## src/rtl/tff_sched_pkg.sv

```systemverilog
`default_nettype none
// ============================================================================
// Module      : tff_sched_pkg
// Description : Shared types and helpers for the toggle-bank scheduler.
//               req_width() sizes requester indices. rr_pick() performs the
//               round-robin search over an eligibility vector.
// Revision    : 1.0 - initial release
// ============================================================================
package tff_sched_pkg;

    // Upper bound on requesters supported by rr_pick (eligibility is padded
    // to this width so the function has a fixed signature).
    localparam int MAX_NREQ = 32;

    // Result of a round-robin search.
    typedef struct packed {
        logic        found;
        logic [31:0] idx;
    } pick_t;

    // Width of an index into NREQ requesters. It is never narrower than 1 bit.
    function automatic int req_width(input int n);
        return (n > 1) ? $clog2(n) : 1;
    endfunction

    // First set bit of elig, searching ptr, ptr+1, ... and wrapping at nreq.
    // ptr is always < nreq, so a single subtraction implements the wrap.
    function automatic pick_t rr_pick(input logic [MAX_NREQ-1:0] elig,
                                      input int                  nreq,
                                      input int                  ptr);
        pick_t r;
        int    idx;
        r = '0;
        for (int k = 0; k < MAX_NREQ; k++) begin
            if ((k < nreq) && !r.found) begin
                idx = ptr + k;
                if (idx >= nreq) begin
                    idx = idx - nreq;
                end
                if (elig[idx]) begin
                    r.found = 1'b1;
                    r.idx   = idx;
                end
            end
        end
        return r;
    endfunction

endpackage : tff_sched_pkg
`default_nettype wire

```

## src/rtl/tff_cell.sv

```systemverilog
`default_nettype none
// ============================================================================
// Module      : tff_cell
// Description : One toggle flip-flop. The synchronous clear takes priority
//               over the toggle input.
// Ports       : clk   - rising-edge clock
//               reset - asynchronous active-high reset (q -> 0)
//               clr   - synchronous clear (q -> 0)
//               t     - toggle enable
//               q     - flop state
// Revision    : 1.0 - initial release
// ============================================================================
module tff_cell (
    input  logic clk,
    input  logic reset,
    input  logic clr,
    input  logic t,
    output logic q
);

    logic q_d;
    logic q_q;

    always_comb begin
        q_d = q_q ^ t;
        if (clr) begin
            q_d = 1'b0;
        end
    end

    always_ff @(posedge clk or posedge reset) begin
        if (reset) begin
            q_q <= 1'b0;
        end else begin
            q_q <= q_d;
        end
    end

    assign q = q_q;

endmodule : tff_cell
`default_nettype wire

```

## src/rtl/tff_toggle_scheduler.sv

```systemverilog
`default_nettype none
// ============================================================================
// Module      : tff_toggle_scheduler
// Description : WIDTH-bit bank of toggle flops shared between NREQ
//               requesters through a round-robin arbiter. At most one grant
//               is made per cycle. The granted requester's mask drives the
//               T inputs of the bank.
// Ports       : clk       - rising-edge clock
//               reset     - asynchronous active-high reset
//               en        - arbitration enable (0 freezes grants)
//               clr       - synchronous clear of the bank; blocks grants
//               req       - per-requester toggle request
//               mask      - per-requester toggle masks, WIDTH bits each
//               ack       - one-cycle pulse, one-hot on the granted requester
//               gnt_valid - one-cycle pulse, a grant was applied last edge
//               grant_id  - index of the last granted requester (holds)
//               q         - toggle-bank state
//               grant_cnt - grants since reset, wraps silently
// Revision    : 1.0 - initial release
// ============================================================================
module tff_toggle_scheduler
    import tff_sched_pkg::*;
#(
    parameter  int NREQ  = 4,
    parameter  int WIDTH = 8,
    parameter  int CNT_W = 16,
    localparam int REQ_W = req_width(NREQ)
) (
    input  logic                    clk,
    input  logic                    reset,
    input  logic                    en,
    input  logic                    clr,
    input  logic [NREQ-1:0]         req,
    input  logic [NREQ*WIDTH-1:0]   mask,
    output logic [NREQ-1:0]         ack,
    output logic                    gnt_valid,
    output logic [REQ_W-1:0]        grant_id,
    output logic [WIDTH-1:0]        q,
    output logic [CNT_W-1:0]        grant_cnt
);

    // ------------------------------------------------------------------
    // Registered state
    // ------------------------------------------------------------------
    logic [NREQ-1:0]  ack_q,       ack_d;
    logic             gnt_valid_q, gnt_valid_d;
    logic [REQ_W-1:0] grant_id_q,  grant_id_d;
    logic [REQ_W-1:0] rr_ptr_q,    rr_ptr_d;
    logic [CNT_W-1:0] grant_cnt_q, grant_cnt_d;

    // ------------------------------------------------------------------
    // Arbitration
    // ------------------------------------------------------------------
    logic [MAX_NREQ-1:0] elig_pad;
    pick_t               pick;
    logic [REQ_W-1:0]    win;
    logic                do_grant;
    logic [WIDTH-1:0]    win_mask;
    logic [WIDTH-1:0]    t_vec;

    always_comb begin
        // A requester acked this cycle is masked. A held req therefore
        // cannot win on two consecutive edges.
        elig_pad             = '0;
        elig_pad[NREQ-1:0]   = req & ~ack_q;

        pick     = rr_pick(elig_pad, NREQ, int'(rr_ptr_q));
        win      = REQ_W'(pick.idx);

        // The clear owns the cycle: no grant is made and requests stay pending.
        do_grant = en & ~clr & pick.found;

        // The mask is sampled only when its owner actually wins.
        win_mask = mask[win*WIDTH +: WIDTH];
        t_vec    = do_grant ? win_mask : '0;

        ack_d       = '0;
        gnt_valid_d = 1'b0;
        grant_id_d  = grant_id_q;
        rr_ptr_d    = rr_ptr_q;
        grant_cnt_d = grant_cnt_q;

        if (do_grant) begin
            ack_d[win]  = 1'b1;
            gnt_valid_d = 1'b1;
            grant_id_d  = win;
            rr_ptr_d    = (win == REQ_W'(NREQ - 1)) ? '0 : win + REQ_W'(1);
            grant_cnt_d = grant_cnt_q + CNT_W'(1);
        end
    end

    always_ff @(posedge clk or posedge reset) begin
        if (reset) begin
            ack_q       <= '0;
            gnt_valid_q <= 1'b0;
            grant_id_q  <= '0;
            rr_ptr_q    <= '0;
            grant_cnt_q <= '0;
        end else begin
            ack_q       <= ack_d;
            gnt_valid_q <= gnt_valid_d;
            grant_id_q  <= grant_id_d;
            rr_ptr_q    <= rr_ptr_d;
            grant_cnt_q <= grant_cnt_d;
        end
    end

    // ------------------------------------------------------------------
    // Toggle bank
    // ------------------------------------------------------------------
    for (genvar b = 0; b < WIDTH; b++) begin : g_bank
        tff_cell u_cell (
            .clk   (clk),
            .reset (reset),
            .clr   (clr),
            .t     (t_vec[b]),
            .q     (q[b])
        );
    end

    assign ack       = ack_q;
    assign gnt_valid = gnt_valid_q;
    assign grant_id  = grant_id_q;
    assign grant_cnt = grant_cnt_q;

endmodule : tff_toggle_scheduler
`default_nettype wire
```

## config.mk

```make
export PLATFORM = asap7
export DESIGN_NAME = tff_toggle_scheduler
export DESIGN_NICKNAME = d
export VERILOG_FILES = /design/src/rtl/tff_sched_pkg.sv /design/src/rtl/tff_cell.sv /design/src/rtl/tff_toggle_scheduler.sv
export SDC_FILE = /design/constraint.sdc
export NUM_CORES = 1
export LEC_CHECK = 0
export ABC_AREA = 1
export ABC_CLOCK_PERIOD_IN_PS = 1015
export BUFFER_PORTS_ARGS = -buffer_cell BUFx2_ASAP7_75t_R
export CORE_UTILIZATION = 35
export CORNER = TC
export DETAILED_ROUTE_END_ITERATION = 6
export PLACE_DENSITY = 0.67
export SYNTH_ARGS = -nofsm -noshare
export SYNTH_HDL_FRONTEND = slang
export SYNTH_SLANG_ARGS = --single-unit
```

## constraint.sdc

```tcl
# times in ps, capacitances in fF
create_clock -name clk -period 1015 [get_ports clk]
set_clock_uncertainty 10 [all_clocks]
set_input_delay 50.75 -clock clk [delete_from_list [all_inputs] [get_ports clk]]
set_output_delay 50.75 -clock clk [all_outputs]
set_load 2 [all_outputs]
```

==> flow_metrics.env, run 1 <==
export IMPL_layout_common_cells="70 x BUFx2, 52 x INVx1, 39 x NAND2x1"
export IMPL_fill_cells=632
export IMPL_post_route_period_util_pct=50.7
export IMPL_cts_resized=0
export IMPL_grt_overflow_total=0
export IMPL_port_buffer_count=70
export IMPL_dp_slack_ps=468
export IMPL_crit_path_max_incr_delay_ps=125
export IMPL_rrSetupSlack_ps=501
export IMPL_ioPinCount=71
export IMPL_pwr_share_clk_pct=9.5
export IMPL_drt_iter0_markers=52
export IMPL_path_class="register to register"
export IMPL_reg2reg_to="g_bank[3].u_cell.q"
export IMPL_synth_xor_area_share_pct=5.03
export IMPL_mostFrequentLayoutCell="BUFx2"
export IMPL_grt_pass1_vias=2985
export IMPL_worst_pin_slew_ps=155
export IMPL_cts_root_buf="BUFx4"
export IMPL_setup_tns_final_ps=0
export IMPL_synth_warnings=1
export IMPL_wl_m4_um=62
export IMPL_hold_buffers=0
export IMPL_die_area_um2=166
export IMPL_antenna_cells=0
export IMPL_clk_latency_ps=55
export IMPL_startpoint_type="register"
export IMPL_rsz0062_at_grt="false"
export IMPL_rows=40
export IMPL_arrival_ps=542
export IMPL_path_clk_slew_ps=21
export IMPL_core_um2=117
export IMPL_syn_inst=329
export IMPL_maxSlewViolCount=0
export IMPL_clk_path_buf_depth=2
export IMPL_drtAntennaViolNets=0
export IMPL_power_density_mw_per_mm2=6720
export IMPL_dr_max_layer_used="M5"
export IMPL_grt_start_max_net_pins=34
export IMPL_crit_path_max_fanout=13
export IMPL_viasPerCell=5.74
export IMPL_dpl_hpwl_um=615
export IMPL_power_switching_fraction_pct=54.4
export IMPL_slew_headroom_pct=51.4
export IMPL_vias=2885
export IMPL_crit_top_cell="AOI21x1"
export IMPL_peakVddDrop_v=0.00286
export IMPL_synth_comb_area_leader="simple AND/OR/NAND/NOR gates"
export IMPL_hold_class="primary input to asynchronous set/reset pin"
export IMPL_min_period_ps=514
export IMPL_firstDrtPassIters=2
export IMPL_synthToLayoutAreaGrowth_pct=19.3
export IMPL_crit_slowest_cell="DFFASRHQNx1"
export IMPL_grtUsageTotal_pct=5.90
export IMPL_worstSetupEndpointType="register"
export IMPL_routed_wl_um=755
export IMPL_cts_tree="built"
export IMPL_fp_dieW_um=12.9
export IMPL_drc=0
export IMPL_cts_buffers=5
export IMPL_dr_wl_m3_um=371
export IMPL_path_delay_family="compound AO/OA/AOI/OAI gates"
export IMPL_cap_viol_max_count=0
export IMPL_htreeDepth=2
export IMPL_crit_buf_inv=2
export IMPL_synth_compound_area_share_pct=19.5
export IMPL_crit_chain="INVx2, AOI21x1, OAI21x1, AND2x4, AOI21x1, NOR2x1, AOI21x1, BUFx10, OR2x2, AND3x1, OAI21x1, NAND2x2"
export IMPL_hold_violations=0
export IMPL_gp_congestion=0.532
export IMPL_synth_cell_type_count=31
export IMPL_pwr_share_seq_pct=18.0
export IMPL_max_freq_mhz=1940
export IMPL_rr_startpoint="rr_ptr_q[0]"
export IMPL_leakagePower_uw=0.0346
export IMPL_required_ps=1043
export IMPL_layout_setup_ws_ps=501
export IMPL_synth_area_per_cell_um2=0.126
export IMPL_final_nets=462
export IMPL_drt_m2_wl_um=298
export IMPL_outcome="finished clean"
export IMPL_netlist_area_um2=41.4
export IMPL_postCtsSetupBuffers=0
export IMPL_finalPower_uw=332
export IMPL_drive_gt1_share_pct=32.6
export IMPL_dieHeight_um=12.9
export IMPL_internal_power_uw=151
export IMPL_synth_adder_area_share_pct=0
export IMPL_grt_pass1_wl_um=1310
export IMPL_pwr_share_comb_pct=72.4
export IMPL_p_sw_uw=181
export IMPL_setup_viol=0
export IMPL_cts_sinks=33
export IMPL_routedWlPerCell_um=1.50
export IMPL_seq_area_frac_synth_pct=30.2
export IMPL_synth_simple_area_share_pct=33.3
export IMPL_synth_seq_cells=33
export IMPL_r2r_cells=12
export IMPL_start_util_pct=35.3
worst min-delay path, delay by kind of cell:
kind	cells	cell delay, ps
buffers and inverters	3	69
logic make-up (layout without fill, tap and decap cells):
family          after synthesis  after routing
simple gates                134            134
xor+xnor                     13             13
flops                        33             33
buf+inv                      77            139
compound gates               71             71
other cells                   1             33
final cells by class:
cell class	instances	area, um2	area share (%)
Tie cell	33	1.44	2.92
Timing Repair Buffer	73	5.48	11.1
Sequential cell	33	12.5	25.3
Clock inverter	1	0.0875	0.177
Tap cell	80	2.33	4.72
Inverter	58	2.70	5.46
Multi-Input combinational cell	218	24.0	48.5
Clock buffer	7	0.919	1.86
Yosys cell counts (all sizes together):
library cell,number,share of area [%]
OR2,12,2.5
NOR3,1,0.70
NOR2,42,10
AO21,7,1.5
NAND3,10,3.9
OAI21,32,9.0
AND3,12,2.5
XOR2,12,4.6
AO221,1,0.35
OA21,2,0.49
AND2,7,1.9
INV,58,6.5
OR4,1,0.25
NAND2,47,11
AOI21,29,8.2
DFFASRHQN,33,30
TIEHI,1,0.11
BUF,19,5.4
AND4,1,0.25
XNOR2,1,0.39
OR3,1,0.21
routing by layer:
metal  vias up  GRT usage (%)
M7           -              0
M1        1162              -
M2        1549           12.7
M3         136           12.2
M4          38           2.20
M6           0              0
M5           0           1.57
power by group through the flow:
stage | Clock (uW) | Combinational (uW) | Sequential [uW]
after CTS | 32.1 | 238 | 60.1
final | 31.6 | 240 | 59.9
after detailed placement | 0 | 238 | 61.0
after global routing | 33.2 | 254 | 60.9
after global placement | 0 | 234 | 60.8
after floorplan | 0 | 239 | 55.0
per-stage QoR:
stage	area [um2]	instances	util, %	hold slack [ps]
floorplan	42.8	361	-	46.1
global placement	48.2	494	41.1	47.9
detailed placement	48.2	494	41.1	48.2
CTS	49.2	502	42.0	20.1
global route	49.4	503	42.2	19.8
finish	49.4	503	42.2	18.6
flip-flops by register name (all words and copies together) (netlist names):
name,cells
rr_ptr_q,2
grant_id,2
ack,4
g_bank.u_cell.q,8
gnt_valid,1
grant_cnt,16
worst max-delay path by stage:
| stage | cells after the start | slack [ps] | start | to |
|---|---|---|---|---|
| 2_1_floorplan | 14 | 643 | rr_ptr_q[0] | g_bank[2].u_cell.q |
| 3_3_place_gp | 12 | 483 | rr_ptr_q[0] | g_bank[5].u_cell.q |
| 3_5_place_dp | 12 | 468 | rr_ptr_q[0] | g_bank[2].u_cell.q |
| 4_1_cts | 12 | 464 | rr_ptr_q[0] | g_bank[2].u_cell.q |
| 5_1_grt | 12 | 482 | rr_ptr_q[0] | g_bank[6].u_cell.q |
| 6_report | 12 | 501 | rr_ptr_q[0] | g_bank[3].u_cell.q |
No activity file was read; power rests on OpenSTA's default activity.
==> run 2, diff against run 1 <==
--- a/config.mk
+++ b/config.mk
@@ -6,7 +6,7 @@
 export NUM_CORES = 1
 export LEC_CHECK = 0
 export ABC_AREA = 1
-export ABC_CLOCK_PERIOD_IN_PS = 1015
+export ABC_CLOCK_PERIOD_IN_PS = 540
 export BUFFER_PORTS_ARGS = -buffer_cell BUFx2_ASAP7_75t_R
 export CORE_UTILIZATION = 35
 export CORNER = TC
==> constraint.sdc (replaced) <==
# times in ps, capacitances in fF
create_clock -name clk -period 540 [get_ports clk]
set_clock_uncertainty 10 [all_clocks]
set_input_delay 27 -clock clk [delete_from_list [all_inputs] [get_ports clk]]
set_output_delay 27 -clock clk [all_outputs]
set_load 2 [all_outputs]
==> run 2 against run 1 <==
Setup slack got worse by 420 ps. Count of clock-buffer cells in the layout did not move. Non-clock buffer count rose by 3. Largest cell class unchanged.
==> flow_metrics.env, run 2 (same netlist as run 1, synthesis figures left out) <==
export IMPL_ioPinCount=71
export IMPL_startpoint_type="register"
export IMPL_worst_pin_slew_ps=98.4
export IMPL_maxSlewViolCount=0
export IMPL_die_area_um2=166
export IMPL_required_ps=568
export IMPL_cts_sinks=33
export IMPL_min_period_ps=460
export IMPL_globalRoutem3Util_pct=11.8
export IMPL_path_clk_slew_ps=22
export IMPL_path_class="register to register"
export IMPL_drtAntennaViolNets=0
export IMPL_use_m4_pct=2.34
export IMPL_r2r_cells=13
export IMPL_cts_buffers=5
export IMPL_drc=0
export IMPL_top_usage_layer="M2"
export IMPL_setup_tns_final_ps=0
export IMPL_arrival_ps=488
export IMPL_clk_path_buf_depth=2
export IMPL_grt_start_max_net_pins=34
export IMPL_grtUsageTotal_pct=5.88
export IMPL_synthToLayoutAreaGrowth_pct=19.3
export IMPL_crit_slowest_cell="DFFASRHQNx1"
export IMPL_final_nets=465
export IMPL_drt_iter0_markers=29
export IMPL_crit_top_cell="NAND2x1"
export IMPL_crit_path_max_fanout=18
export IMPL_hold_path_depth=5
export IMPL_cap_viol_max_count=0
export IMPL_crit_chain="BUFx3, XOR2x2, OAI21x1, NAND2x1, NAND2x2, NOR3x2, NOR2x2, INVx5, NOR2x1, NAND2x1, NOR2x1, AO21x1, NAND2x1"
export IMPL_peakVddDrop_v=0.00497
export IMPL_post_route_period_util_pct=85.1
export IMPL_power_density_mw_per_mm2=12400
export IMPL_routedWlPerCell_um=1.51
export IMPL_core_um2=117
export IMPL_dpl_hpwl_um=620
export IMPL_drt_m2_wl_um=299
export IMPL_htreeDepth=2
export IMPL_final_util_pct=42.2
export IMPL_routed_wl_um=765
export IMPL_max_freq_mhz=2170
export IMPL_gp_congestion=0.530
export IMPL_crit_path_max_incr_delay_ps=78
export IMPL_grt_overflow_total=0
export IMPL_largest_register_ffs=16
export IMPL_grt_pass1_wl_um=1290
export IMPL_cts_tree="built"
export IMPL_wl_m4_um=63
export IMPL_cts_root_buf="BUFx4"
export IMPL_start_util_pct=35.3
export IMPL_drive_gt1_share_pct=33.1
export IMPL_clk_latency_ps=55
export IMPL_hold_class="primary input to register"
export IMPL_viasPerCell=5.70
export IMPL_slew_headroom_pct=69.3
export IMPL_vias=2884
export IMPL_setup_viol=0
export IMPL_grt_pass1_vias=2829
export IMPL_antenna_cells=0
export IMPL_firstDrtPassIters=3
export IMPL_rsz0062_at_grt="false"
export IMPL_postCtsSetupBuffers=0
export IMPL_rows=40
export IMPL_fp_dieW_um=12.9
export IMPL_cts_resized=0
export IMPL_hold_violations=0
export IMPL_leakagePower_uw=0.0344
export IMPL_dr_wl_m3_um=374
export IMPL_mostFrequentLayoutCell="BUFx2"
export IMPL_layout_common_cells="73 x BUFx2, 52 x INVx1, 39 x NAND2x1"
export IMPL_port_buffer_count=70
export IMPL_use_m2_pct=12.9
export IMPL_dieHeight_um=12.9
export IMPL_worstSetupEndpointType="register"
export IMPL_outcome="finished clean"
[run 2: power breakdown]
group / total, uW / switching (uW) / internal, uW
combinational: 456 / 296 / 160
clock: 49.9 / 24.5 / 25.4
sequential: 107 / 18.9 / 88.6
total: 614 / 340 / 274
[run 2: worst paths after layout]
path / startpoint / to / slack [ps]
worst max register to register: rr_ptr_q[0] / grant_cnt[15] / 80
worst min register to register: grant_cnt[6] / grant_cnt[6] / 48
max in group asynchronous: reset / grant_cnt[9] / 479
worst max-delay path: rr_ptr_q[0] / grant_cnt[15] / 80
worst min-delay path: mask[6] / g_bank[6].u_cell.q / 9
min in group asynchronous: reset / grant_cnt[2] / 13
[run 2: worst max-delay path, delay by kind of cell, from the launching register on]
family | cells | cell delay [ps]
AOI/OAI and AO/OA | 2 | 43
xor gates and xnor gates | 1 | 50
buffers and inverters | 2 | 78
DFF | 1 | 78
and+or+nand+nor | 8 | 176
[run 2: per-stage QoR]
stage | worst slack (ps) | cells | cell area [um2] | power (uW) | hold WS [ps]
CTS | 82.4 | 506 | 49.4 | 617 | 9.18
floorplan | 168 | 361 | 42.8 | 553 | 28.6
global placement | 92.4 | 496 | 48.4 | 563 | 47.7
finish | 80.2 | 506 | 49.4 | 614 | 9.46
global route | 62.2 | 506 | 49.4 | 640 | 10.5
detailed placement | 81.0 | 496 | 48.4 | 567 | 49.0
[run 2: final cells by class]
type                    count  area, um2
tie cells                  33       1.44
well taps                  80       2.33
flip-flops and latches     33       12.5
multi-input cells         218       24.0
repair buffers             76       5.66
clock inverters             1     0.0729
inverters                  58       2.70
fillers                   634       67.8
clock buffers               7      0.758
[run 2: what timing repair did]
action / 4_1_cts / 5_1_grt
endpoints found under the setup margin: 0 / 0
endpoints found under the hold margin: 20 / 0
hold buffers: 2 / 0
[run 2: layer usage]
layer	share of wire [%]	vias to the layer above
M1	-	1167
M2	39	1538
M3	49	138
M4	8.2	41
M5	3.5	0
M6	0	0
M7	0	-
==> run 3, diff against run 2 <==
--- a/config.mk
+++ b/config.mk
@@ -8,10 +8,10 @@
 export ABC_AREA = 1
 export ABC_CLOCK_PERIOD_IN_PS = 540
 export BUFFER_PORTS_ARGS = -buffer_cell BUFx2_ASAP7_75t_R
-export CORE_UTILIZATION = 35
+export CORE_UTILIZATION = 56
 export CORNER = TC
 export DETAILED_ROUTE_END_ITERATION = 6
-export PLACE_DENSITY = 0.67
+export PLACE_DENSITY = 0.93
 export SYNTH_ARGS = -nofsm -noshare
 export SYNTH_HDL_FRONTEND = slang
 export SYNTH_SLANG_ARGS = --single-unit
==> run 3 against run 2 <==
Cell count down 3.2%. Die area down 32%. Setup slack about the same. Clock power down 14%. Wire length down 0.26%. Critical endpoint unchanged. Largest cell class unchanged. Highest routed layer unchanged.
==> flow_metrics.env, run 3 (same netlist as run 1, synthesis figures left out) <==
export IMPL_dpl_hpwl_um=630
export IMPL_maxSlewViolCount=0
export IMPL_final_util_pct=68.4
export IMPL_fp_dieW_um=10.6
export IMPL_layout_common_cells="78 x BUFx2, 52 x INVx1, 39 x NAND2x1"
export IMPL_ioPinCount=71
export IMPL_dieHeight_um=10.6
export IMPL_grt_pass1_wl_um=1280
export IMPL_grtUsageTotal_pct=8.79
export IMPL_mostFrequentLayoutCell="BUFx2"
export IMPL_worst_pin_slew_ps=99.4
export IMPL_leakagePower_uw=0.0343
export IMPL_startpoint_type="register"
export IMPL_path_clk_slew_ps=32
export IMPL_grt_start_max_net_pins=34
export IMPL_drt_m2_wl_um=263
export IMPL_required_ps=565
export IMPL_firstDrtPassIters=3
export IMPL_outcome="finished clean"
export IMPL_grt_overflow_total=0
export IMPL_largest_register_ffs=16
export IMPL_postCtsSetupBuffers=0
export IMPL_setup_viol=0
export IMPL_gp_congestion=0.550
export IMPL_viasPerCell=5.95
export IMPL_path_class="register to register"
export IMPL_final_nets=467
export IMPL_multiInputGateArea_um2=24.0
export IMPL_cts_tree="built"
export IMPL_core_um2=71.4
export IMPL_cts_root_buf="BUFx2"
export IMPL_dp_slack_ps=82.9
export IMPL_clk_latency_ps=51
export IMPL_wl_m4_um=70
export IMPL_rsz0062_at_grt="false"
export IMPL_max_freq_mhz=2170
export IMPL_dr_wl_m3_um=394
export IMPL_rows=31
export IMPL_min_period_ps=460
export IMPL_post_route_period_util_pct=85.2
export IMPL_vias=2914
export IMPL_worstSetupEndpointType="register"
export IMPL_clk_path_buf_depth=2
export IMPL_start_util_pct=58.0
export IMPL_ff_latch_area_um2=12.5
export IMPL_drive_gt1_share_pct=33.4
export IMPL_crit_path_max_fanout=18
export IMPL_arrival_ps=485
export IMPL_drc=0
export IMPL_layout_setup_ws_ps=80.2
export IMPL_power_density_mw_per_mm2=12600
export IMPL_grt_pass1_vias=2950
export IMPL_slew_headroom_pct=68.9
export IMPL_finalPower_uw=615
export IMPL_cts_buffers=5
export IMPL_hold_class="primary input to register"
export IMPL_routedWlPerCell_um=1.56
export IMPL_peakVddDrop_v=0.00398
export IMPL_htreeDepth=2
export IMPL_cap_viol_max_count=0
export IMPL_die_area_um2=112
export IMPL_antenna_cells=0
export IMPL_drt_iter0_markers=52
export IMPL_rrSetupSlack_ps=80
export IMPL_drtAntennaViolNets=0
export IMPL_whs_ps=6.90
export IMPL_port_buffer_count=70
export IMPL_setup_tns_final_ps=0
export IMPL_synthToLayoutAreaGrowth_pct=17.9
export IMPL_hold_violations=0
export IMPL_cts_sinks=33
export IMPL_fill_cells=381
export IMPL_cts_resized=0
export IMPL_routed_wl_um=763
[run 3: cell count changes in the layout (fill, tap and decap cells not counted), sizes merged]
| cell | before | now |
|---|---|---|
| BUF | 83 | 85 |
[run 3: per-stage QoR]
stage	instances	instance area, um2
floorplan	361	42.8
global placement	480	48.0
detailed placement	480	48.0
CTS	490	48.9
global route	490	48.9
finish	490	48.9
[run 3: what timing repair did]
item	4_1_cts	5_1_grt
endpoints found under the setup margin	0	0
endpoints found under the hold margin	31	0
hold buffers	2	0
[run 3: worst paths after layout]
path / start / to / cells after the start
worst max-delay path: rr_ptr_q[0] / grant_cnt[15] / 13
worst min register to register: grant_id[0] / grant_id[0] / 1
worst max register to register: rr_ptr_q[0] / grant_cnt[15] / 13
max in group asynchronous: reset / ack[2] / 4
min in group asynchronous: reset / grant_cnt[2] / 4
worst min-delay path: en / gnt_valid / 3
[run 3: cell type report]
class / instances / area share (%)
clock buffers: 7 / 1.25
clock inverters: 1 / 0.149
inverters: 58 / 5.52
multi-input cells: 218 / 49.0
flip-flops and latches: 33 / 25.6
well taps: 62 / 3.70
tie cells: 33 / 2.95
repair buffers: 78 / 11.8
[run 3: power breakdown]
group          total, uW  switching [uW]  internal, uW
sequential           107            19.2          88.3
clock               42.8            24.6          18.1
combinational        465             302           163
total                615             345           270
[run 3: critical path, stage by stage, from the launching register on]
cell	delay [ps]
DFFASRHQNx1	86
BUFx3	43
XNOR2x2	42
OAI21x1	15
NAND2x1	25
NAND2x2	21
NOR3x2	19
NOR2x2	32
INVx5	35
NOR2x1	27
NAND2x1	25
NOR2x1	19
AO21x1	27
NAND2x1	13
[run 3: routing by layer]
metal | global-route usage, % | part of all wire (%)
M5 | 2.68 | 4.6
M6 | 0 | 0
M3 | 19.3 | 52
M7 | 0 | 0
M4 | 3.41 | 9.2
M2 | 17.3 | 34
